The PDK used here is IHP SG13G2 with a modified .lib file: the timing, capacitance and power values were changed, while the .lef, .gds and wire RC files are unchanged. All results below are for the modified .lib, and differ from what the original PDK gives.

`src/rtl/redirect_merge_pkg.sv`:
```
// Shared types and widths for the redirect merge stage.
// Optional perf counters are enabled with `define REDIRECT_MERGE_PERF_EN.
package redirect_merge_pkg;

   localparam int unsigned FTQ_IDX_W = 6;
   localparam int unsigned FTQ_PTR_W = FTQ_IDX_W + 1;
   localparam int unsigned OFFSET_W  = 4;
   localparam int unsigned PC_W      = 50;
   localparam int unsigned PERF_W    = 32;

   typedef struct packed {
      logic                 flag;
      logic [FTQ_IDX_W-1:0] idx;
   } ftq_ptr_t;

   typedef enum logic {
      SRC_BK  = 1'b0,
      SRC_IFU = 1'b1
   } redir_src_e;

   typedef struct packed {
      redir_src_e          src;
      ftq_ptr_t            ptr;
      logic [OFFSET_W-1:0] offset;
      logic [PC_W-1:0]     target;
      logic                level;
      logic                taken;
   } redirect_t;

   typedef enum logic {
      IDLE = 1'b0,
      HOLD = 1'b1
   } state_e;

   // Saturating add of a small event count onto a perf counter.
   function automatic logic [PERF_W-1:0] sat_add(input logic [PERF_W-1:0] cnt,
                                                 input logic [1:0]        inc);
      logic [PERF_W:0] sum;
      sum = {1'b0, cnt} + (PERF_W+1)'(inc);
      return sum[PERF_W] ? {PERF_W{1'b1}} : sum[PERF_W-1:0];
   endfunction

endpackage

```
`src/rtl/redirect_age_cmp.sv`:
```
// Combinational age comparison of two {ptr, offset} redirect positions.
module redirect_age_cmp
   import redirect_merge_pkg::*;
(
   input  ftq_ptr_t            a_ptr,
   input  logic [OFFSET_W-1:0] a_offset,
   input  ftq_ptr_t            b_ptr,
   input  logic [OFFSET_W-1:0] b_offset,
   output logic                older,
   output logic                equal
);

   logic ptr_eq;

   // A older than B; differing flags mean B's pointer has wrapped past A.
   always_comb begin
      older  = 1'b0;
      equal  = 1'b0;
      ptr_eq = (a_ptr == b_ptr);
      if (ptr_eq) begin
         older = (a_offset < b_offset);
         equal = (a_offset == b_offset);
      end else if (a_ptr.flag == b_ptr.flag) begin
         older = (a_ptr.idx < b_ptr.idx);
      end else begin
         older = (a_ptr.idx > b_ptr.idx);
      end
   end

endmodule

```
`src/rtl/redirect_merge_stage.sv`:
```
// Merges backend and IFU redirects into a 1-entry output register with
// age-based replacement while the consumer stalls.
// Optional perf counters: `define REDIRECT_MERGE_PERF_EN.
module redirect_merge_stage
   import redirect_merge_pkg::*;
(
   input  logic                 clock,
   input  logic                 reset,
   input  logic                 bk_valid,
   input  logic [FTQ_PTR_W-1:0] bk_ftq_ptr,
   input  logic [OFFSET_W-1:0]  bk_ftq_offset,
   input  logic [PC_W-1:0]      bk_target,
   input  logic                 bk_level,
   input  logic                 bk_taken,
   input  logic                 ifu_valid,
   input  logic [FTQ_PTR_W-1:0] ifu_ftq_ptr,
   input  logic [OFFSET_W-1:0]  ifu_ftq_offset,
   input  logic [PC_W-1:0]      ifu_target,
   output logic                 out_valid,
   input  logic                 out_ready,
   output logic                 out_src,
   output logic [FTQ_PTR_W-1:0] out_ftq_ptr,
   output logic [OFFSET_W-1:0]  out_ftq_offset,
   output logic [PC_W-1:0]      out_target,
   output logic                 out_level,
   output logic                 out_taken
`ifdef REDIRECT_MERGE_PERF_EN
   ,
   output logic [PERF_W-1:0]    perf_accept_cnt,
   output logic [PERF_W-1:0]    perf_drop_cnt
`endif
);

   state_e    state;
   redirect_t held;
   redirect_t cand;
   logic      cand_valid;
   logic      cand_older;
   logic      cand_equal;
   logic      replace;

   // Candidate select: backend always wins over IFU in the same cycle.
   always_comb begin
      cand       = '0;
      cand_valid = bk_valid | ifu_valid;
      if (bk_valid) begin
         cand.src    = SRC_BK;
         cand.ptr    = ftq_ptr_t'(bk_ftq_ptr);
         cand.offset = bk_ftq_offset;
         cand.target = bk_target;
         cand.level  = bk_level;
         cand.taken  = bk_taken;
      end else if (ifu_valid) begin
         cand.src    = SRC_IFU;
         cand.ptr    = ftq_ptr_t'(ifu_ftq_ptr);
         cand.offset = ifu_ftq_offset;
         cand.target = ifu_target;
         cand.level  = 1'b0;
         cand.taken  = 1'b1;
      end
   end

   redirect_age_cmp u_age_cmp (
      .a_ptr    (cand.ptr),
      .a_offset (cand.offset),
      .b_ptr    (held.ptr),
      .b_offset (held.offset),
      .older    (cand_older),
      .equal    (cand_equal)
   );

   // Stalled replacement: strictly older, or same position and backend over IFU.
   always_comb begin
      replace = cand_older |
                (cand_equal & (cand.src == SRC_BK) & (held.src == SRC_IFU));
   end

   // Two-state holding FSM with registered outputs.
   always_ff @(posedge clock or posedge reset) begin
      if (reset) begin
         state     <= IDLE;
         held      <= '0;
         out_valid <= 1'b0;
      end else begin
         case (state)
            IDLE: begin
               if (cand_valid) begin
                  held      <= cand;
                  state     <= HOLD;
                  out_valid <= 1'b1;
               end
            end
            HOLD: begin
               if (out_ready) begin
                  if (cand_valid) begin
                     held <= cand;
                  end else begin
                     state     <= IDLE;
                     out_valid <= 1'b0;
                  end
               end else if (cand_valid && replace) begin
                  held <= cand;
               end
            end
            default: begin
               state     <= IDLE;
               out_valid <= 1'b0;
            end
         endcase
      end
   end

   assign out_src        = held.src;
   assign out_ftq_ptr    = held.ptr;
   assign out_ftq_offset = held.offset;
   assign out_target     = held.target;
   assign out_level      = held.level;
   assign out_taken      = held.taken;

`ifdef REDIRECT_MERGE_PERF_EN
   logic       hold_drop;
   logic [1:0] drop_inc;
   logic [1:0] accept_inc;

   // Per-cycle event counts: same-cycle IFU loser plus a rejected stalled candidate.
   always_comb begin
      hold_drop  = (state == HOLD) & ~out_ready & cand_valid & ~replace;
      drop_inc   = 2'(bk_valid & ifu_valid) + 2'(hold_drop);
      accept_inc = 2'(out_valid & out_ready);
   end

   // Saturating perf counters.
   always_ff @(posedge clock or posedge reset) begin
      if (reset) begin
         perf_accept_cnt <= '0;
         perf_drop_cnt   <= '0;
      end else begin
         perf_accept_cnt <= sat_add(perf_accept_cnt, accept_inc);
         perf_drop_cnt   <= sat_add(perf_drop_cnt, drop_inc);
      end
   end
`endif

endmodule

```
`config.mk`:
```
export PLATFORM = ihp-sg13g2
export DESIGN_NAME = redirect_merge_stage
export DESIGN_NICKNAME = d
export VERILOG_FILES = /design/src/rtl/redirect_merge_pkg.sv /design/src/rtl/redirect_age_cmp.sv /design/src/rtl/redirect_merge_stage.sv
export SDC_FILE = /design/constraint.sdc
export NUM_CORES = 1
export LEC_CHECK = 0
export BUFFER_PORTS_ARGS = -buffer_cell sg13g2_buf_4
export CORE_UTILIZATION = 40
export CTS_CLUSTER_DIAMETER = 150
export CTS_CLUSTER_SIZE = 5
export DETAILED_ROUTE_END_ITERATION = 12
export LIB_FILES = /design/modified/sg13g2_stdcell_typ_1p20V_25C.lib
export PLACE_DENSITY = 0.71
export REMOVE_ABC_BUFFERS = 1
export SYNTH_ARGS = -nofsm -noshare
export SYNTH_HDL_FRONTEND = slang
export SYNTH_HIERARCHICAL = 1
export SYNTH_SLANG_ARGS = --single-unit
```
`constraint.sdc`:
```
create_clock -name clock -period 1.42 [get_ports clock]
set_clock_uncertainty 0.1 [all_clocks]
set_input_delay 0.071 -clock clock [delete_from_list [all_inputs] [get_ports clock]]
set_output_delay 0.071 -clock clock [all_outputs]
set_load 0.05 [all_outputs]
```
`ihp-sg13g2_excerpts/config.mk`:
```
# Excerpt of ihp-sg13g2/config.mk
# The design's config.mk overrides what is set with ?=.
export DONT_USE_CELLS += \
sg13g2_lgcp_1 \
sg13g2_sighold \
sg13g2_slgcp_1 \
sg13g2_dfrbp_2
export IO_PLACER_V ?= Metal2
export IO_PLACER_H ?= Metal3
export CORE_MARGIN ?= 17.5
export PLACE_DENSITY ?= 0.65
export MIN_ROUTING_LAYER    ?= Metal2
export MAX_ROUTING_LAYER    ?= Metal5
```
`ihp-sg13g2_excerpts/tech.lef`:
```
# Excerpt of ihp-sg13g2/lef/sg13g2_tech.lef
LAYER Metal2
  TYPE ROUTING ;
  DIRECTION VERTICAL ;
  PITCH 0.48 ;
  WIDTH 0.20 ;
END Metal2
LAYER Metal3
  TYPE ROUTING ;
  DIRECTION HORIZONTAL ;
  PITCH 0.42 ;
  WIDTH 0.20 ;
END Metal3
LAYER Metal4
  TYPE ROUTING ;
  DIRECTION VERTICAL ;
  PITCH 0.48 ;
  WIDTH 0.20 ;
END Metal4
LAYER Metal5
  TYPE ROUTING ;
  DIRECTION HORIZONTAL ;
  PITCH 0.42 ;
  WIDTH 0.20 ;
END Metal5
# Excerpt of ihp-sg13g2/lef/sg13g2_stdcell.lef
SITE CoreSite
  CLASS CORE ;
  SIZE 0.48 BY 3.78 ;
END CoreSite
```
`ihp-sg13g2_excerpts/setRC.tcl`:
```
# Excerpt of ihp-sg13g2/setRC.tcl
# kohm/um and pF/um, for estimates until the routed wires are extracted.
set_layer_rc -layer Metal2 -resistance 2.53519E-03 -capacitance 1.69121E-04
set_layer_rc -layer Metal3 -resistance 1.54329E-03 -capacitance 1.82832E-04
set_layer_rc -layer Metal4 -resistance 6.31424E-04 -capacitance 1.66454E-04
set_layer_rc -layer Metal5 -resistance 6.84051E-04 -capacitance 8.57431E-05
set_wire_rc -signal -resistance 2.07259E-03 -capacitance 1.73072E-04
set_wire_rc -clock -resistance 2.48603E-03 -capacitance 1.44812E-04
```
`ihp-sg13g2_excerpts/modified/cells.lib`:
```
/* Modified .lib (not the original IHP SG13G2 values) */
/* Excerpt of the modified library that the flow read. It holds, for a selection of cell families,
   the type with the most total area after synthesis of the first run. It also covers part of the
   worst setup path after layout of the first run. Some of that path's arcs have their delay table,
   with only the index points near the path's slews and loads. Where several tables fit an arc's
   edges, the slowest sets its delay; tables that set no delay on this path are left out. Further
   tables are examples, with their first few index points only. Other cells, attributes and tables
   are omitted. */
/* /design/modified/sg13g2_stdcell_typ_1p20V_25C.lib (modified) */
library (sg13g2_stdcell_typ_1p20V_25C) {
  delay_model : table_lookup;
  capacitive_load_unit (1,pf);
  leakage_power_unit : "1pW";
  time_unit : "1ns";
  voltage_unit : "1V";
  nom_voltage : 1.2;
  power_lut_template (POWER_7x7ds1) {
    variable_1 : input_transition_time;
    variable_2 : total_output_net_capacitance;
  }
  lu_table_template (TIMING_DELAY_7x7ds1) {
    variable_1 : input_net_transition;
    variable_2 : total_output_net_capacitance;
  }
  power_lut_template (passive_POWER_7x1ds1) {
    variable_1 : input_transition_time;
  }
  cell (sg13g2_a21o_1) {
    area : 12.7008;
    cell_leakage_power : 134.552;
    pin (X) {
      direction : "output";
      function : "((A1*A2)+B1)";
      timing () {
        related_pin : "B1";
        timing_sense : positive_unate;
        timing_type : combinational;
        when : "(A1 * !A2)";
        cell_rise (TIMING_DELAY_7x7ds1) {
          index_1 ("0.0186, 0.0966");
          index_2 ("0.001, 0.0234");
          values ( \
            "0.0364968, 0.0822356", \
            "0.0599945, 0.10681" \
          );
        }
      }
      internal_power () {
        related_pin : "B1";
        rise_power (POWER_7x7ds1) {
          index_1 ("0.0186, 0.0966, 0.174");
          index_2 ("0.001, 0.0234, 0.039");
          values ( \
            "0.00798356, 0.00851513, 0.00851696", \
            "0.00752877, 0.00797991, 0.00815119", \
            "0.00753782, 0.00783826, 0.00785808" \
          );
        }
      }
    }
    pin (A1) {
      direction : "input";
      capacitance : 0.00309804;
    }
    pin (A2) {
      direction : "input";
      capacitance : 0.00320037;
    }
    pin (B1) {
      direction : "input";
      capacitance : 0.00300006;
    }
  }
  cell (sg13g2_and3_1) {
    area : 12.7008;
    cell_leakage_power : 115.863;
    pin (X) {
      direction : "output";
      function : "(A*B*C)";
      timing () {
        related_pin : "A";
        timing_sense : positive_unate;
        timing_type : combinational;
        cell_rise (TIMING_DELAY_7x7ds1) {
          index_1 ("0.0186, 0.0966, 0.174");
          index_2 ("0.001, 0.0234");
          values ( \
            "0.0512432, 0.0943396", \
            "0.069369, 0.112756", \
            "0.0825639, 0.126826" \
          );
        }
      }
    }
    pin (A) {
      direction : "input";
      capacitance : 0.00248501;
    }
    pin (B) {
      direction : "input";
      capacitance : 0.00246412;
    }
    pin (C) {
      direction : "input";
      capacitance : 0.00247203;
    }
  }
  cell (sg13g2_buf_4) {
    area : 14.5152;
    pin (X) {
      direction : "output";
      function : "A";
      timing () {
        related_pin : "A";
        timing_sense : positive_unate;
        timing_type : combinational;
        cell_rise (TIMING_DELAY_7x7ds1) {
          index_1 ("0.0186, 0.0966");
          index_2 ("0.001, 0.0936");
          values ( \
            "0.0375572, 0.0776302", \
            "0.0596579, 0.100358" \
          );
        }
      }
    }
    pin (A) {
      direction : "input";
      capacitance : 0.00340598;
    }
  }
  cell (sg13g2_buf_8) {
    area : 23.5872;
    cell_leakage_power : 727.325;
    pin (X) {
      direction : "output";
      function : "A";
    }
    pin (A) {
      direction : "input";
      capacitance : 0.00788052;
    }
  }
  cell (sg13g2_dfrbpq_1) {
    area : 48.9888;
    cell_leakage_power : 587.093;
    pin (Q) {
      direction : "output";
      function : "IQ";
      timing () {
        related_pin : "CLK";
        timing_sense : non_unate;
        timing_type : rising_edge;
        cell_rise (TIMING_DELAY_7x7ds1) {
          index_1 ("0.0186, 0.0966, 0.174");
          index_2 ("0.001, 0.0234");
          values ( \
            "0.0875347, 0.124071", \
            "0.108574, 0.145433", \
            "0.122949, 0.15974" \
          );
        }
      }
    }
    pin (CLK) {
      direction : "input";
      capacitance : 0.00221574;
      internal_power () {
        rise_power (passive_POWER_7x1ds1) {
          index_1 ("0.0186, 0.0966, 0.174");
          values ( \
            "0.0142504, 0.013752, 0.0137861" \
          );
        }
      }
    }
    pin (D) {
      direction : "input";
      capacitance : 0.0011357;
    }
    pin (RESET_B) {
      direction : "input";
      capacitance : 0.00406933;
    }
    ff (IQ,IQN) {
      clear : "RESET_B'";
      clocked_on : "CLK";
      next_state : "D";
    }
  }
  cell (sg13g2_dlygate4sd3_1) {
    area : 16.3296;
    pin (X) {
      direction : "output";
      function : "A";
      timing () {
        related_pin : "A";
        timing_sense : positive_unate;
        timing_type : combinational;
        cell_rise (TIMING_DELAY_7x7ds1) {
          index_1 ("0.0186, 0.0966");
          index_2 ("0.001, 0.0234");
          values ( \
            "0.182877, 0.224166", \
            "0.204405, 0.245714" \
          );
        }
      }
    }
    pin (A) {
      direction : "input";
      capacitance : 0.00138161;
    }
  }
  cell (sg13g2_inv_1) {
    area : 5.4432;
    cell_leakage_power : 87.5744;
    pin (Y) {
      direction : "output";
      function : "!(A)";
      timing () {
        related_pin : "A";
        timing_sense : negative_unate;
        timing_type : combinational;
        cell_rise (TIMING_DELAY_7x7ds1) {
          index_1 ("0.0186, 0.0966, 0.174");
          index_2 ("0.001, 0.0234, 0.039");
          values ( \
            "0.0111049, 0.0458443, 0.069194", \
            "0.02151, 0.0687847, 0.0930647", \
            "0.026708, 0.0869562, 0.114068" \
          );
        }
      }
    }
    pin (A) {
      direction : "input";
      capacitance : 0.00286745;
    }
  }
  cell (sg13g2_nand2b_1) {
    area : 9.072;
    cell_leakage_power : 205.789;
    pin (Y) {
      direction : "output";
      function : "!(!A_N*B)";
      timing () {
        related_pin : "A_N";
        timing_sense : positive_unate;
        timing_type : combinational;
        cell_rise (TIMING_DELAY_7x7ds1) {
          index_1 ("0.0186, 0.0966, 0.174");
          index_2 ("0.001, 0.0234, 0.039");
          values ( \
            "0.0302121, 0.0681865, 0.0934287", \
            "0.0495558, 0.0878613, 0.113212", \
            "0.0617555, 0.100411, 0.125722" \
          );
        }
      }
    }
    pin (A_N) {
      direction : "input";
      capacitance : 0.0022646;
    }
    pin (B) {
      direction : "input";
      capacitance : 0.00305562;
    }
  }
  cell (sg13g2_nor2_1) {
    area : 7.2576;
    cell_leakage_power : 67.9973;
    pin (Y) {
      direction : "output";
      function : "!(A+B)";
      timing () {
        related_pin : "B";
        timing_sense : negative_unate;
        timing_type : combinational;
        cell_rise (TIMING_DELAY_7x7ds1) {
          index_1 ("0.0186, 0.0966");
          index_2 ("0.001, 0.0234");
          values ( \
            "0.0202029, 0.0956939", \
            "0.0332414, 0.115817" \
          );
        }
      }
      internal_power () {
        related_pin : "B";
        rise_power (POWER_7x7ds1) {
          index_1 ("0.0186, 0.0966");
          index_2 ("0.001, 0.0234, 0.039");
          values ( \
            "0.0029629, 0.00351708, 0.00352041", \
            "0.00285225, 0.00318111, 0.00322822" \
          );
        }
      }
    }
    pin (A) {
      direction : "input";
      capacitance : 0.00234132;
    }
    pin (B) {
      direction : "input";
      capacitance : 0.00224768;
    }
  }
  cell (sg13g2_o21ai_1) {
    area : 9.072;
    cell_leakage_power : 134.238;
    pin (Y) {
      direction : "output";
      function : "!((A1+A2)*B1)";
      timing () {
        related_pin : "A1";
        timing_sense : negative_unate;
        timing_type : combinational;
        cell_rise (TIMING_DELAY_7x7ds1) {
          index_1 ("0.0186, 0.0966");
          index_2 ("0.001, 0.0234");
          values ( \
            "0.0608258, 0.203501", \
            "0.086767, 0.232989" \
          );
        }
      }
    }
    pin (A1) {
      direction : "input";
      capacitance : 0.00310183;
    }
    pin (A2) {
      direction : "input";
      capacitance : 0.00307335;
    }
    pin (B1) {
      direction : "input";
      capacitance : 0.00295286;
    }
  }
  cell (sg13g2_or4_1) {
    area : 14.5152;
    cell_leakage_power : 136.52;
    pin (X) {
      direction : "output";
      function : "(A+B+C+D)";
      timing () {
        related_pin : "A";
        timing_sense : positive_unate;
        timing_type : combinational;
        cell_rise (TIMING_DELAY_7x7ds1) {
          index_1 ("0.0186, 0.0966");
          index_2 ("0.001, 0.0234, 0.039");
          values ( \
            "0.0439075, 0.0891742, 0.117894", \
            "0.0719095, 0.117077, 0.145807" \
          );
        }
      }
    }
    pin (A) {
      direction : "input";
      capacitance : 0.00235494;
    }
    pin (B) {
      direction : "input";
      capacitance : 0.00227241;
    }
    pin (C) {
      direction : "input";
      capacitance : 0.00224259;
    }
    pin (D) {
      direction : "input";
      capacitance : 0.00216788;
    }
  }
  cell (sg13g2_xnor2_1) {
    area : 14.5152;
    cell_leakage_power : 276.569;
    pin (Y) {
      direction : "output";
      function : "!(A^B)";
      timing () {
        related_pin : "A";
        timing_sense : non_unate;
        timing_type : combinational;
        cell_rise (TIMING_DELAY_7x7ds1) {
          index_1 ("0.0186, 0.0966, 0.174");
          index_2 ("0.001, 0.0234, 0.039");
          values ( \
            "0.0484125, 0.165909, 0.245949", \
            "0.0729246, 0.194539, 0.274902", \
            "0.088152, 0.219267, 0.300324" \
          );
        }
      }
    }
    pin (A) {
      direction : "input";
      capacitance : 0.00556557;
    }
    pin (B) {
      direction : "input";
      capacitance : 0.00503743;
    }
  }
}
```
# results with the modified .lib
## After elaboration in Yosys (flattened, before gate mapping)

Index checks and enable logic that the tools add are counted.

| word-level totals | value |
|---|---|
| flip-flop bits (word level) | 66 |
| input bits | 129 |
| output and inout bits | 65 |
| word-level logic and storage cells | 43 |

| operators by class | value |
|---|---|
| order comparisons | 3 |
| equality and inequality tests | 7 |
| mux-type cells | 16 |
| bitwise gates (word level) | 6 |
| reduce and logical (&&, ||, !) cells | 2 |

Operator list:

| kind | count |
|---|---|
| two-way mux 64 bit | 5 |
| one-hot mux 64 bit (2 select lines) | 1 |
| two-way mux 1 bit | 8 |
| == test 7 bit | 1 |
| greater-than comparator 6 bit | 1 |
| < comparator 6 bit | 1 |
| inequality test 2 bit (second input constant) | 3 |
| == test 4 bit | 1 |
| < comparator 4 bit | 1 |
| one-hot mux 1 bit (2 select lines) | 2 |
| inequality test 3 x 2 -> 1 bit (second input constant) | 1 |
| AND reduction 3 bit | 1 |
| AND 1 bit | 2 |
| inverter 1 bit | 2 |
| OR 1 bit | 2 |
| == test 1 bit | 1 |
| logical AND 1 bit | 1 |

## Logic depth before layout (Yosys ltp)

Gate-level depths: netlist of the first run.

| logic depth | value |
|---|---|
| word-level depth | 11 |
| gate-level depth with buffers | 17 |
| gate-level depth less buffers | 12 |

## By module

The synthesis of the first run kept the hierarchy.

Modules (own cells, without submodules):

| module | times used | cells an instance | area each (µm²) | sequential area each (µm²) |
|---|---|---|---|---|
| redirect_merge_stage | 1 | 316 | 5923.5 | 3233.3 |
| redirect_age_cmp | 1 | 48 | 478.9 | 0.0 |

## Least setup slack after synthesis of the first run

Ideal clock, no wire load.

| timing path | value |
|---|---|
| path kind | input-to-reg |
| start point | input bk_valid |
| end point | register held (netlist bit out_ftq_offset[3]) |
| library setup time | 65 ps |
| arrival time | 1062 ps |
| data required time | 1255 ps |
| setup slack | 193 ps |
| cell stages on the path | 16 |
| buffers on the path | 5 |
| cells stage by stage | buf_8 -> nor2b_1 -> buf_2 -> buf_4 -> a22oi_1 -> inv_1 -> xnor2_1 -> nand4_1 -> or4_1 -> or4_1 -> a22oi_1 -> nand2b_1 -> a21oi_1 -> buf_8 -> buf_8 -> a21o_1 |

RTL lines:

| item | RTL line | source |
|---|---|---|
| start: declaration | redirect_merge_stage.sv:9 | `input logic bk_valid,` |
| end signal: assignment | redirect_merge_stage.sv:88 | `held <= cand;` |
| end signal: assignment | redirect_merge_stage.sv:96 | `held <= cand;` |
| end signal: assignment | redirect_merge_stage.sv:102 | `held <= cand;` |
| end: declaration | redirect_merge_stage.sv:35 | `redirect_t held;` |

## Final worst setup path of the first run

| timing path | value |
|---|---|
| start point | input ifu_valid |
| end point | register held (netlist bit out_ftq_ptr[1]) |

| on the way | value |
|---|---|
| cells in the longest elaborated chain, start to end | 9 |
| elaborated cells on any way between the ends | 22 |
| those cells by class | order compare: 3; eq/ne: 4; mux: 9; bitwise: 5; reduce/logical: 1 |

Ends and longest elaborated chain:

| item | RTL line | source |
|---|---|---|
| start: declaration | redirect_merge_stage.sv:15 | `input logic ifu_valid,` |
| branches (longest 9 deep; another with greater-than comparator 6 bit) | - |  |

Several ways; the timed one is not identified. The select of a mux whose other input is x is not followed.
A chain may end at the register's enable or synchronous reset.

## Use of the excerpt's cells after synthesis of the first run

Cells by type:

| cell type | count | total area (µm²) |
|---|---|---|
| dfrbpq_1 | 66 | 3233.3 |
| a21o_1 | 65 | 825.6 |
| nor2_1 | 65 | 471.7 |
| buf_8 | 17 | 401.0 |
| inv_1 | 19 | 103.4 |
| nand2b_1 | 10 | 90.7 |
| o21ai_1 | 7 | 63.5 |
| xnor2_1 | 3 | 43.5 |
| or4_1 | 2 | 29.0 |
| buf_4 | 1 | 14.5 |
| and3_1 | 1 | 12.7 |
| types not in the excerpt (16) | 108 | 1113.5 |
| all cells | 364 | 6402.5 |

## Worst setup path after layout of the first run, arc by arc

With extracted wires. A load is pins plus wire; the timer also models wire resistance, so a delay can differ from the table's value at that load.

| launch | value |
|---|---|
| path kind | input-to-reg |
| input arrival | 0.0710 ns |

Arc by arc:

| cell type | timing arc | edge in and out | input wire delay (ns) | input slew (ns) | fanout | output load (pF) | arc delay (ns) | arrival at the output (ns) |
|---|---|---|---|---|---|---|---|---|
| dlygate4sd3_1 | A to X | rise to rise | 0.0000 | 0.0000 | 1 | 0.0053 | 0.1857 | 0.2567 |
| buf_4 | A to X | rise to rise | 0.0001 | 0.0226 | 6 | 0.0239 | 0.0485 | 0.3053 |
| nor2b_2 | B_N to Y | rise to rise | 0.0003 | 0.0210 | 3 | 0.0132 | 0.0658 | 0.3714 |
| buf_4 | A to X | rise to rise | 0.0002 | 0.0402 | 7 | 0.0410 | 0.0606 | 0.4322 |
| a22oi_1 | B2 to Y | rise to fall | 0.0008 | 0.0298 | 2 | 0.0096 | 0.0517 | 0.4848 |
| buf_1 | A to X | fall to fall | 0.0001 | 0.0549 | 1 | 0.0038 | 0.0396 | 0.5245 |
| buf_1 | A to X | fall to fall | 0.0000 | 0.0121 | 1 | 0.0029 | 0.0290 | 0.5535 |
| buf_1 | A to X | fall to fall | 0.0000 | 0.0102 | 1 | 0.0051 | 0.0314 | 0.5849 |
| buf_1 | A to X | fall to fall | 0.0000 | 0.0133 | 1 | 0.0036 | 0.0301 | 0.6150 |
| buf_1 | A to X | fall to fall | 0.0000 | 0.0112 | 1 | 0.0042 | 0.0305 | 0.6455 |
| buf_1 | A to X | fall to fall | 0.0000 | 0.0120 | 1 | 0.0044 | 0.0309 | 0.6765 |
| buf_1 | A to X | fall to fall | 0.0001 | 0.0123 | 1 | 0.0032 | 0.0294 | 0.7060 |
| [9 not listed] | - | - | - | - | - | - | - | - |
| buf_1 | A to X | fall to fall | 0.0000 | 0.0124 | 1 | 0.0035 | 0.0298 | 1.0298 |
| buf_1 | A to X | fall to fall | 0.0000 | 0.0110 | 1 | 0.0074 | 0.0345 | 1.0643 |
| buf_1 | A to X | fall to fall | 0.0001 | 0.0168 | 1 | 0.0052 | 0.0330 | 1.0975 |
| buf_1 | A to X | fall to fall | 0.0000 | 0.0136 | 1 | 0.0040 | 0.0308 | 1.1283 |
| buf_1 | A to X | fall to fall | 0.0000 | 0.0118 | 1 | 0.0026 | 0.0285 | 1.1569 |
| buf_1 | A to X | fall to fall | 0.0000 | 0.0097 | 1 | 0.0038 | 0.0296 | 1.1865 |
| buf_1 | A to X | fall to fall | 0.0000 | 0.0114 | 1 | 0.0041 | 0.0303 | 1.2168 |
| buf_1 | A to X | fall to fall | 0.0000 | 0.0118 | 1 | 0.0023 | 0.0281 | 1.2450 |
| buf_1 | A to X | fall to fall | 0.0000 | 0.0093 | 1 | 0.0043 | 0.0301 | 1.2752 |
| buf_1 | A to X | fall to fall | 0.0000 | 0.0121 | 1 | 0.0041 | 0.0305 | 1.3057 |
| nor2_1 | B to Y | fall to rise | 0.0000 | 0.0119 | 1 | 0.0049 | 0.0321 | 1.3379 |
| a21o_1 | B1 to X | rise to rise | 0.0001 | 0.0326 | 1 | 0.0047 | 0.0484 | 1.3863 |

| end of the path | value |
|---|---|
| arrival time | 1.3863 ns |
| data required time | 1.4098 ns |
| setup slack | 0.0234 ns |

# results with the modified .lib
==> impl_results.md, run 1 <==
- Status: complete, but fails checks
- Failing checks: max-fanout violations
- Part of the power in combinational logic: 35.5%
- Most used cell along the critical path: buf_1
- CP Launch Type: input pin
- Total negative slack: 0 ns
- Initial DRC Count: 289
- WS Path Type: in -> reg
- First-pass GRT wire length: 30.8 mm
- DRT Wirelength: 21.6 mm
- Clock Path Buffers: 2
- H-tree Lvls: 4
- Mapped Area: 6400 sq um
- Pre-CTS setup slack: 0.0385 ns
- Sw Share: 21.7%
- DP HPWL: 14.2 mm
- Vias per inst: 5.62
- Fmax: 716 MHz
- Arrival @ worst endpoint: 1.39 ns
- Max Cap Violations: 0
- CTS buffer count: 17
- Nets@finish: 876
- Avg Cell Area, Syn: 17.6 sq um
- Worst skew pair latency: 0.15 ns
- CP Data Required Time: 1.41 ns
- Root Buffer Master: buf_4
- Power Internal: 7.98 mW
- Pins Over Slew Limit: 0
- Final Hold Vio Count: 0
- Slowest cell on the critical path: dlygate4sd3_1
- Slew HR: 95.0%
- Worst slew pin tran: 0.125 ns
- Dpl cell area: 9100 sq um
- Number of global-route vias before repair: 4185
- Reg power frac: 42.0%
- TritonRoute pass-1 iters: 4
- Crit path buf inv count: 29
- P&R area growth vs syn: 85.0%
- Drt drc: 0
- WHS Path Cells: 4
- Setup ws final: 0.0234 ns
- Number of port buffers: 193
- Crit path max-delay family: buffers and inverters
- Max-fanout violation count: 1
- Most common cell after layout, fill and taps aside: buf_4
- Reg2Reg Depth: 11
- Die height: 162 um
- Most frequent cells in the layout: buf_4 (203), dlygate4sd3_1 (117), dfrbpq_1 (66)
- Largest net degree at the start of global routing: 17
- Clock share of power: 22.5%
- Critical Path End Type: flop
- PD cells: 861 nW/um^2
- Worst min path class: in -> reg
- Unique masters post-synth: 27
- Tapcells: 0
- NetSw: 2.21 mW
- #FFs+latches synth: 66
- Initial antenna violation count: 0
- Row cnt: 33
- Endpoints failing setup: 0
- Vias post-DR: 4266
- Fraction of layout cells with a size suffix above 1: 33.1%
- Worst vdd ir: 0.00862 V
- Final period util: 98.3%
- Congestion Overflow GR: 0
- Antenna Violating Nets Remaining: 0
- Clock transition at the registers of the reported paths: 0.02 ns
- Levels on crit path: 33
- Die X: 162 um
- GRT Resource Usage Total: 10.6%
- CP max stage delay: 0.19 ns
- CTS tree: built
- WL/cell: 28.5 um
- Leak: 363 nW
- Die area: 26100 sq um
- IO Count: 194
- Placer Congestion: 0.567
- Minimum clock period: 1.40 ns
- Final hold slack: 0.0201 ns
- Post-Syn Instances: 364
- Fin area: 11800 sq um
- Critical path fanouts, max: 7
- Num Clock Sinks: 66
- Number of diodes: 0
- Initial cell density of the core: 40.7%
- Synth warnings: 4
- Standard cell core area: 15700 sq um
- Utilization after layout: 75.2%
- Sequential area share after synthesis: 50.5%
==> per-stage QoR <==
step,cells,total power [mW]
after floorplan,335,5.69
after global placement,580,7.31
after detailed placement,580,7.35
after CTS,727,10.0
after global routing,759,10.5
final,759,10.2
==> path summary, 6_finish.rpt <==
path | from | endpoint | slack (ns)
max | ifu_valid | out_ftq_ptr[1] | 0.02
min | bk_ftq_offset[2] | out_ftq_offset[2] | 0.02
max reg2reg | out_ftq_ptr[5] | out_target[0] | 0.27
min reg2reg | state | out_valid | 0.05
max in group asynchronous | reset | out_target[30] | 0.72
min in group asynchronous | reset | out_target[49] | 0.16
==> sequential cells by signal, indices dropped and copies added, names as in the netlist <==
name	count
state	1
out_src	1
out_target	50
out_ftq_ptr	7
out_valid	1
out_ftq_offset	4
out_taken	1
out_level	1
==> power groups by stage <==
stage               Sequential [mW]  Combinational (mW)  Clock, mW
finish                         4.29                3.62       2.29
global placement               4.28                3.03          0
global route                   4.33                3.77       2.41
CTS                            4.28                3.44       2.31
detailed placement             4.29                3.06          0
floorplan                      5.01               0.682          0
==> routing by layer <==
metal | vias to the layer above | wire (um) | share of wire, % | GRT usage (%)
Metal1 | 2133 | - | - | -
Metal2 | 1938 | 12300 | 57 | 29.6
Metal3 | 195 | 8000 | 37 | 13.9
Metal4 | 0 | 1310 | 6.1 | 0.590
Metal5 | - | 0 | 0 | 0
==> logic make-up (layout without fill, tap and decap cells) <==
group / Yosys count / after routing / synth area share [%]
xor gates and xnor gates: 5 / 5 / 1.13
buffers and inverters: 48 / 443 / 9.52
DFF: 66 / 66 / 50.5
and+or+nand+nor: 103 / 103 / 13.0
AOI/OAI and AO/OA: 142 / 142 / 25.8
==> cell type report <==
class                      instances  area (sq um)
fill                             634          3900
timing repair buffer             393          5400
sequential                        66          3230
multi-input combinational        250          2590
clock buffer                      31           519
inverter                          19           103
==> timing repair <==
| action | CTS | global route |
|---|---|---|
| resized for setup | 0 | 27 |
| setup buffers | 0 | 31 |
| setup endpoints to repair | 0 | 62 |
| hold buffers | 116 | 1 |
| endpoints found under the hold margin | 66 | 1 |
==> worst reg2reg max path, stage by stage (launching register included) <==
cell      delay, ns
dfrbpq_1       0.13
xnor2_1        0.09
nand4_1        0.07
or4_1          0.16
or4_1          0.14
a22oi_1        0.08
o21ai_1        0.05
and3_1         0.06
buf_4          0.05
buf_2          0.06
nor2_1         0.05
a21o_1         0.05
==> cells in the mapped netlist (all sizes together) <==
master	instances	share of area (%)
nor4	2	0.34
a22oi	63	11
a221oi	3	0.68
xor2	2	0.45
or4	2	0.45
nor3	2	0.28
a21oi	4	0.57
nand3b	1	0.20
xnor2	3	0.68
nor2	65	7.4
nand2b	10	1.4
buf	29	7.9
nand3	2	0.28
o21ai	7	0.99
inv	19	1.6
a21o	65	13
nor2b	10	1.4
and2	1	0.14
nand2	4	0.45
nand4	1	0.17
and3	1	0.20
dfrbpq	66	51
or2	2	0.31
(Power assumes the default switching activity.)
==> run 2, diff against run 1 <==
Clock period 1.42 ns to 1.5 ns, I/O delays scaled along.
# results with the modified .lib
==> impl_results.md, run 2 (synthesized netlist as in run 1, its figures left out) <==
- Status: complete, but fails checks
- Failing checks: max-fanout violations
- Number of global-route vias before repair: 4181 (-0.096%)
- Initial antenna violation count: 0 (unchanged)
- Die height: 162 um (unchanged)
- Max-fanout violation count: 1 (unchanged)
- CP Launch Type: input pin
- Num Clock Sinks: 66 (unchanged)
- Hold Path End: out_ftq_offset[2]
- DP HPWL: 14.2 mm (about the same)
- Final period util: 93.8%
- Initial DRC Count: 292 (+1.0%)
- Reg2Reg Depth: 10 (-1)
- Root Buffer Master: buf_4
- Most frequent cells in the layout: buf_4 (196), dlygate4sd3_1 (118), dfrbpq_1 (66)
- Max reg flops: 50 (unchanged)
- Worst min path class: in -> reg
- WL/cell: 27.1 um (-4.9%)
- Pre-CTS setup slack: 0.0436 ns (+0.00509 ns)
- Worst slew pin tran: 0.144 ns (+0.0192 ns)
- Initial cell density of the core: 40.7% (unchanged)
- Setup ws final: 0.0935 ns (+0.0700 ns)
- Clock Path Buffers: 2 (unchanged)
- WHS Path Cells: 4 (unchanged)
- CP Data Required Time: 1.49 ns (+0.08 ns)
- Wire length on Metal3: 7.69 mm (-3.9%)
- Minimum clock period: 1.41 ns
- WS Path Type: in -> reg
- Vias post-DR: 4021 (-5.7%)
- RSZ-0062 raised after global routing: false
- Pins Over Slew Limit: 0 (unchanged)
- DR WL Metal4: 853 um (-35%)
- Arrival @ worst endpoint: 1.39 ns (about the same)
- Number of port buffers: 193 (unchanged)
- Critical path fanouts, max: 8 (+1)
- GRT Resource Usage Total: 10.2% (-0.36 points)
- Fin area: 11500 sq um (-2.6%)
- DRT Metal2 WL: 11.2 mm (-9.4%)
- Max Cap Violations: 0 (unchanged)
- Reg2reg setup slack: 0.30 ns (+0.03 ns)
- Standard cell core area: 15700 sq um (unchanged)
- Drt drc: 0 (unchanged)
- Slew HR: 94.2% (-0.76 points)
- CTS tree: built
- Critical Path End Type: flop
- First-pass GRT wire length: 29.9 mm (-3.1%)
- Final Hold Vio Count: 0 (unchanged)
- Placer Congestion: 0.566 (-0.30%)
- Number of diodes: 0 (unchanged)
- Vias per inst: 5.53 (-1.6%)
- PD cells: 822 nW/um^2 (-4.5%)
- Endpoints failing setup: 0 (unchanged)
- Fmax: 711 MHz
- Worst skew pair latency: 0.16 ns (about the same)
- RR Startpoint: out_ftq_ptr[5]
- Reg-to-reg endpoint: out_target[47]
- Fraction of layout cells with a size suffix above 1: 32.0% (-1.0 points)
- Clock transition at the registers of the reported paths: 0.01 ns (about the same)
- Dpl cell area: 9080 sq um (-0.22%)
- Nets@finish: 844 (-3.7%)
- Die X: 162 um (unchanged)
- Worst vdd ir: 0.0190 V (+120%)
- Tapcells: 0 (unchanged)
- H-tree Lvls: 4 (unchanged)
- TritonRoute pass-1 iters: 4 (unchanged)
- DRT Wirelength: 19.7 mm (-8.9%)
- Congestion Overflow GR: 0 (unchanged)
- Leak: 376 nW (+3.6%)
- Die area: 26100 sq um (unchanged)
- Hold path start: ifu_ftq_offset[2]
- CTS buffer count: 17 (unchanged)
- Most common cell after layout, fill and taps aside: buf_4
- P&R area growth vs syn: 80.1%
- IO Count: 194 (unchanged)
- Total negative slack: 0 ns (unchanged)
- Antenna Violating Nets Remaining: 0 (unchanged)
- Largest net degree at the start of global routing: 17 (unchanged)
- Row cnt: 33 (unchanged)
==> run 2: changes by cell type in the layout (fill, tap and decap cells not counted), sizes merged <==
| cell | delta |
|---|---|
| dlygate4sd3 | +1 |
| buf | -33 |
==> run 2: repair_timing <==
action | CTS | global route
endpoints found under the setup margin | 0 | 60
gates resized for setup | 0 | 3
endpoints found under the hold margin | 65 | 0
setup buffers | 0 | 0
hold buffers | 118 | 0
==> run 2: worst max path at each step <==
stage | start | endpoint | slack [ns] | cells past startpoint
detailed placement | ifu_valid | out_target[20] | 0.04 | 14
global placement | ifu_valid | out_level | 0.11 | 15
CTS | ifu_valid | out_target[20] | 0.02 | 15
global route | ifu_valid | out_target[47] | 0.01 | 15
finish | ifu_valid | out_target[47] | 0.09 | 15
floorplan | ifu_valid | out_ftq_offset[0] | -1.18 | 11
==> run 2: layout make-up <==
cell class	count	area, sq um
clock buffers	31	519
fillers	641	4210
inverters	19	103
multi-input cells	250	2570
flip-flops and latches	66	3230
repair buffers	361	5110
==> run 2: stage by stage <==
| stage | std cells | util, % | total power [mW] | hold slack [ns] |
|---|---|---|---|---|
| 2_1_floorplan | 335 | - | 5.39 | 0.0331 |
| 3_3_place_gp | 578 | 57.7 | 6.91 | 0.0441 |
| 3_5_place_dp | 578 | 57.7 | 6.95 | 0.0496 |
| 4_1_cts | 727 | 73.2 | 9.49 | 0.000351 |
| 5_1_grt | 727 | 73.3 | 9.78 | 0.0173 |
| 6_report | 727 | 73.3 | 9.48 | 0.0107 |
==> run 2: metal layers <==
layer,track usage (%),share of wire [%],vias to the layer above
Metal5,0,0,-
Metal4,0.261,4.3,0
Metal3,14.2,39,138
Metal2,28.0,57,1824
Metal1,-,-,2059
==> run 2: report_power, final <==
group | total [mW] | internal [mW] | switching, mW
sequential | 4.05 | 3.85 | 0.207
combinational | 3.27 | 1.90 | 1.37
clock | 2.16 | 1.70 | 0.452
==> run 2: worst max-delay path: stages <==
cell	delay, ns
dlygate4sd3_1	0.18
buf_4	0.05
nor2b_2	0.08
a22oi_1	0.06
inv_1	0.04
xnor2_1	0.08
nand4_1	0.08
or4_1	0.16
or4_1	0.14
a22oi_1	0.07
nand2b_1	0.07
a21oi_2	0.06
buf_2	0.06
buf_1	0.08
a21o_1	0.09
==> run 3, diff against run 2 <==
Settings changed: ABC_AREA set to 1, PLACE_DENSITY 0.71 to 0.65.
# results with the modified .lib
==> impl_results.md, run 3 <==
- First-pass GRT wire length: 38.0 mm (+27%)
- Unique masters post-synth: 25 (-7.4%)
- Fmax: 932 MHz (+31%)
- PD cells: 935 nW/um^2 (+14%)
- Fin area: 13200 sq um (+15%)
- Worst min path class: in -> reg
- Synth area leader: dfrbpq_1
- Max reg flops: 50 (unchanged)
- Final Hold Vio Count: 0 (unchanged)
- H-tree Lvls: 4 (unchanged)
- Reg-to-reg endpoint: out_ftq_ptr[4]
- Number of diodes: 0 (unchanged)
- Crit path capture: out_ftq_ptr[4]
- Slew HR: 94.8% (+0.52 points)
- Die area: 36300 sq um (+39%)
- Reg2Reg Depth: 13 (+3)
- Failing checks: max-fanout violations
- Max-fanout violation count: 1 (unchanged)
- RSZ-0062 raised after global routing: false
- Critical path fanouts, max: 8 (unchanged)
- Initial cell density of the core: 41.3% (+0.66 points)
- DP HPWL: 20.1 mm (+42%)
- IO Count: 194 (unchanged)
- CTS buffer count: 17 (unchanged)
- Sequential area share after synthesis: 33.4% (-17 points)
- Pins Over Slew Limit: 0 (unchanged)
- Arrival @ worst endpoint: 1.04 ns (-0.35 ns)
- Root Buffer Master: buf_8
- Total Power: 12.4 mW (+31%)
- Die X: 191 um (+18%)
- TritonRoute pass-1 iters: 6 (+2)
- Reg2reg setup slack: 0.53 ns (+0.23 ns)
- Die height: 191 um (+18%)
- Top post-synthesis cells by count: nand2_1 (150), nor2b_1 (128), nor2_2 (81)
- Row cnt: 40 (+21%)
- Vias post-DR: 5192 (+29%)
- Initial antenna violation count: 0 (unchanged)
- CP Data Required Time: 1.47 ns (-0.02 ns)
- Worst vdd ir: 0.0265 V (+39%)
- CP Launch Type: input pin
- Worst slew pin tran: 0.131 ns (-0.0131 ns)
- Congestion Overflow GR: 0 (unchanged)
- Status: complete, but fails checks
- GRT Resource Usage Total: 8.95% (-1.2 points)
- Critical Path End Type: flop
- Mapped Area: 9690 sq um (+51%)
- Share of the synthesized area in the top cell type: 33.4% (-17 points)
- Synth warnings: 4 (unchanged)
- Clock transition at the registers of the reported paths: 0.01 ns (about the same)
- Clock Path Buffers: 2 (unchanged)
- Nets@finish: 1103 (+31%)
- Leak: 665 nW (+77%)
- Max Cap Violations: 0 (unchanged)
- Post-Syn Instances: 730 (+100%)
- Most frequent cells in the layout: buf_4 (193), nand2_1 (150), nor2b_1 (128)
- Vias per inst: 5.27 (-4.8%)
- Largest net degree at the start of global routing: 17 (unchanged)
- Setup ws final: 0.427 ns (+0.334 ns)
- Ys flop type: dfrbpq_1
- P&R area growth vs syn: 36.6%
- #FFs+latches synth: 66 (unchanged)
- Antenna Violating Nets Remaining: 0 (unchanged)
- Tapcells: 0 (unchanged)
- Drt drc: 0 (unchanged)
- Placer Congestion: 0.558 (-1.3%)
- DRT Wirelength: 24.0 mm (+22%)
- Initial DRC Count: 259 (-11%)
- Worst skew pair latency: 0.14 ns (-0.02 ns)
- Most common cell after layout, fill and taps aside: buf_4
- Num Clock Sinks: 66 (unchanged)
- Critical Path Source: bk_valid
- Standard cell core area: 23400 sq um (+49%)
- Top cells by area, synth: dfrbpq_1 (33%), nor2b_1 (12%), nand2_1 (11%)
- WL/cell: 24.4 um (-10%)
- Pre-CTS setup slack: 0.301 ns (+0.258 ns)
- Final period util: 71.5% (-22 points)
- Number of port buffers: 193 (unchanged)
- Number of global-route vias before repair: 5699 (+36%)
- CTS tree: built
- WS Path Type: in -> reg
- Utilization after layout: 56.5% (-17 points)
- Endpoints failing setup: 0 (unchanged)
- Dpl cell area: 12300 sq um (+36%)
- Minimum clock period: 1.07 ns (-0.334 ns)
- Avg Cell Area, Syn: 13.3 sq um (-25%)
- Fraction of layout cells with a size suffix above 1: 38.8% (+6.8 points)
- Cell with the most instances after synthesis: nand2_1
- RR Startpoint: out_ftq_ptr[5]
[run 3: changes by cell type after synthesis, moves of 12 or more]
cell     delta
a22oi_1    -63
nand3_1    +65
nor3_2     +61
nor2_1     +13
buf_2      +12
a21o_1     -65
nor2b_1   +118
nand2_1   +146
buf_4      +14
nor2_2     +81
[run 3: how the worst min path moves through the flow]
stage | startpoint | to | slack (ns) | cells after the start
detailed placement | out_valid | out_valid | 0.06 | 2
finish | bk_target[24] | out_target[24] | 0.02 | 6
CTS | bk_target[11] | out_target[11] | 0.001 | 6
global route | ifu_target[11] | out_target[11] | 0.005 | 6
floorplan | out_ready | out_valid | 0.06 | 2
global placement | out_valid | out_valid | 0.05 | 2
[run 3: worst max-delay path, stage by stage]
cell and delay, ns:
buf_4 0.05, inv_1 0.02, nand2_1 0.05, buf_1 0.08, nor2b_1 0.02, nor2b_1 0.06, inv_1 0.04, inv_2 0.02
nor2_2 0.02, nor2_2 0.03, nand2_2 0.03, nor2_2 0.05, nand2_2 0.04, nor3_2 0.03, nor2_1 0.02, nor2_2 0.03
nor2b_2 0.08, buf_1 0.10, buf_1 0.12, nor3_1 0.04, nor2_1 0.03
[run 3: cell type report]
| cell class | instances | area, sq um |
|---|---|---|
| Fill cell | 1335 | 10200 |
| Multi-Input combinational cell | 585 | 5530 |
| Timing Repair Buffer | 275 | 3420 |
| Sequential cell | 66 | 3230 |
| Clock buffer | 31 | 876 |
| Inverter | 29 | 176 |
[run 3: through the flow]
stage	TNS [ns]	hold slack, ns	std cells
2_1_floorplan	-20.38	0.0610	680
3_3_place_gp	0	0.0525	952
3_5_place_dp	0	0.0583	952
4_1_cts	0	0.00102	986
5_1_grt	0	0.00519	986
6_report	0	0.0156	986
[run 3: repair_timing]
action	in CTS	in global routing
hold buffers	3	0
endpoints found under the hold margin	7	0
setup buffers	0	0
gates resized for setup	0	0
[run 3: kinds of logic after synthesis]
group,count (synthesis),share of synthesized area [%]
AO/OA/AOI/OAI,2,0.187
XOR/XNOR,1,0.150
buffers and inverters,79,9.55
flip-flops,66,33.4
AND/OR/NAND/NOR,582,56.7
[run 3: power by group]
group	internal (mW)	switching [mW]	total, mW
Combinational	2.17	2.05	4.22
Sequential	4.06	0.399	4.45
Clock	3.08	0.615	3.70
Total	9.31	3.06	12.4
[run 3: routing by layer]
layer	wire length, um	global-route usage [%]
Metal5	0	0
Metal4	548	0.197
Metal3	10700	14.5
Metal2	12800	21.9
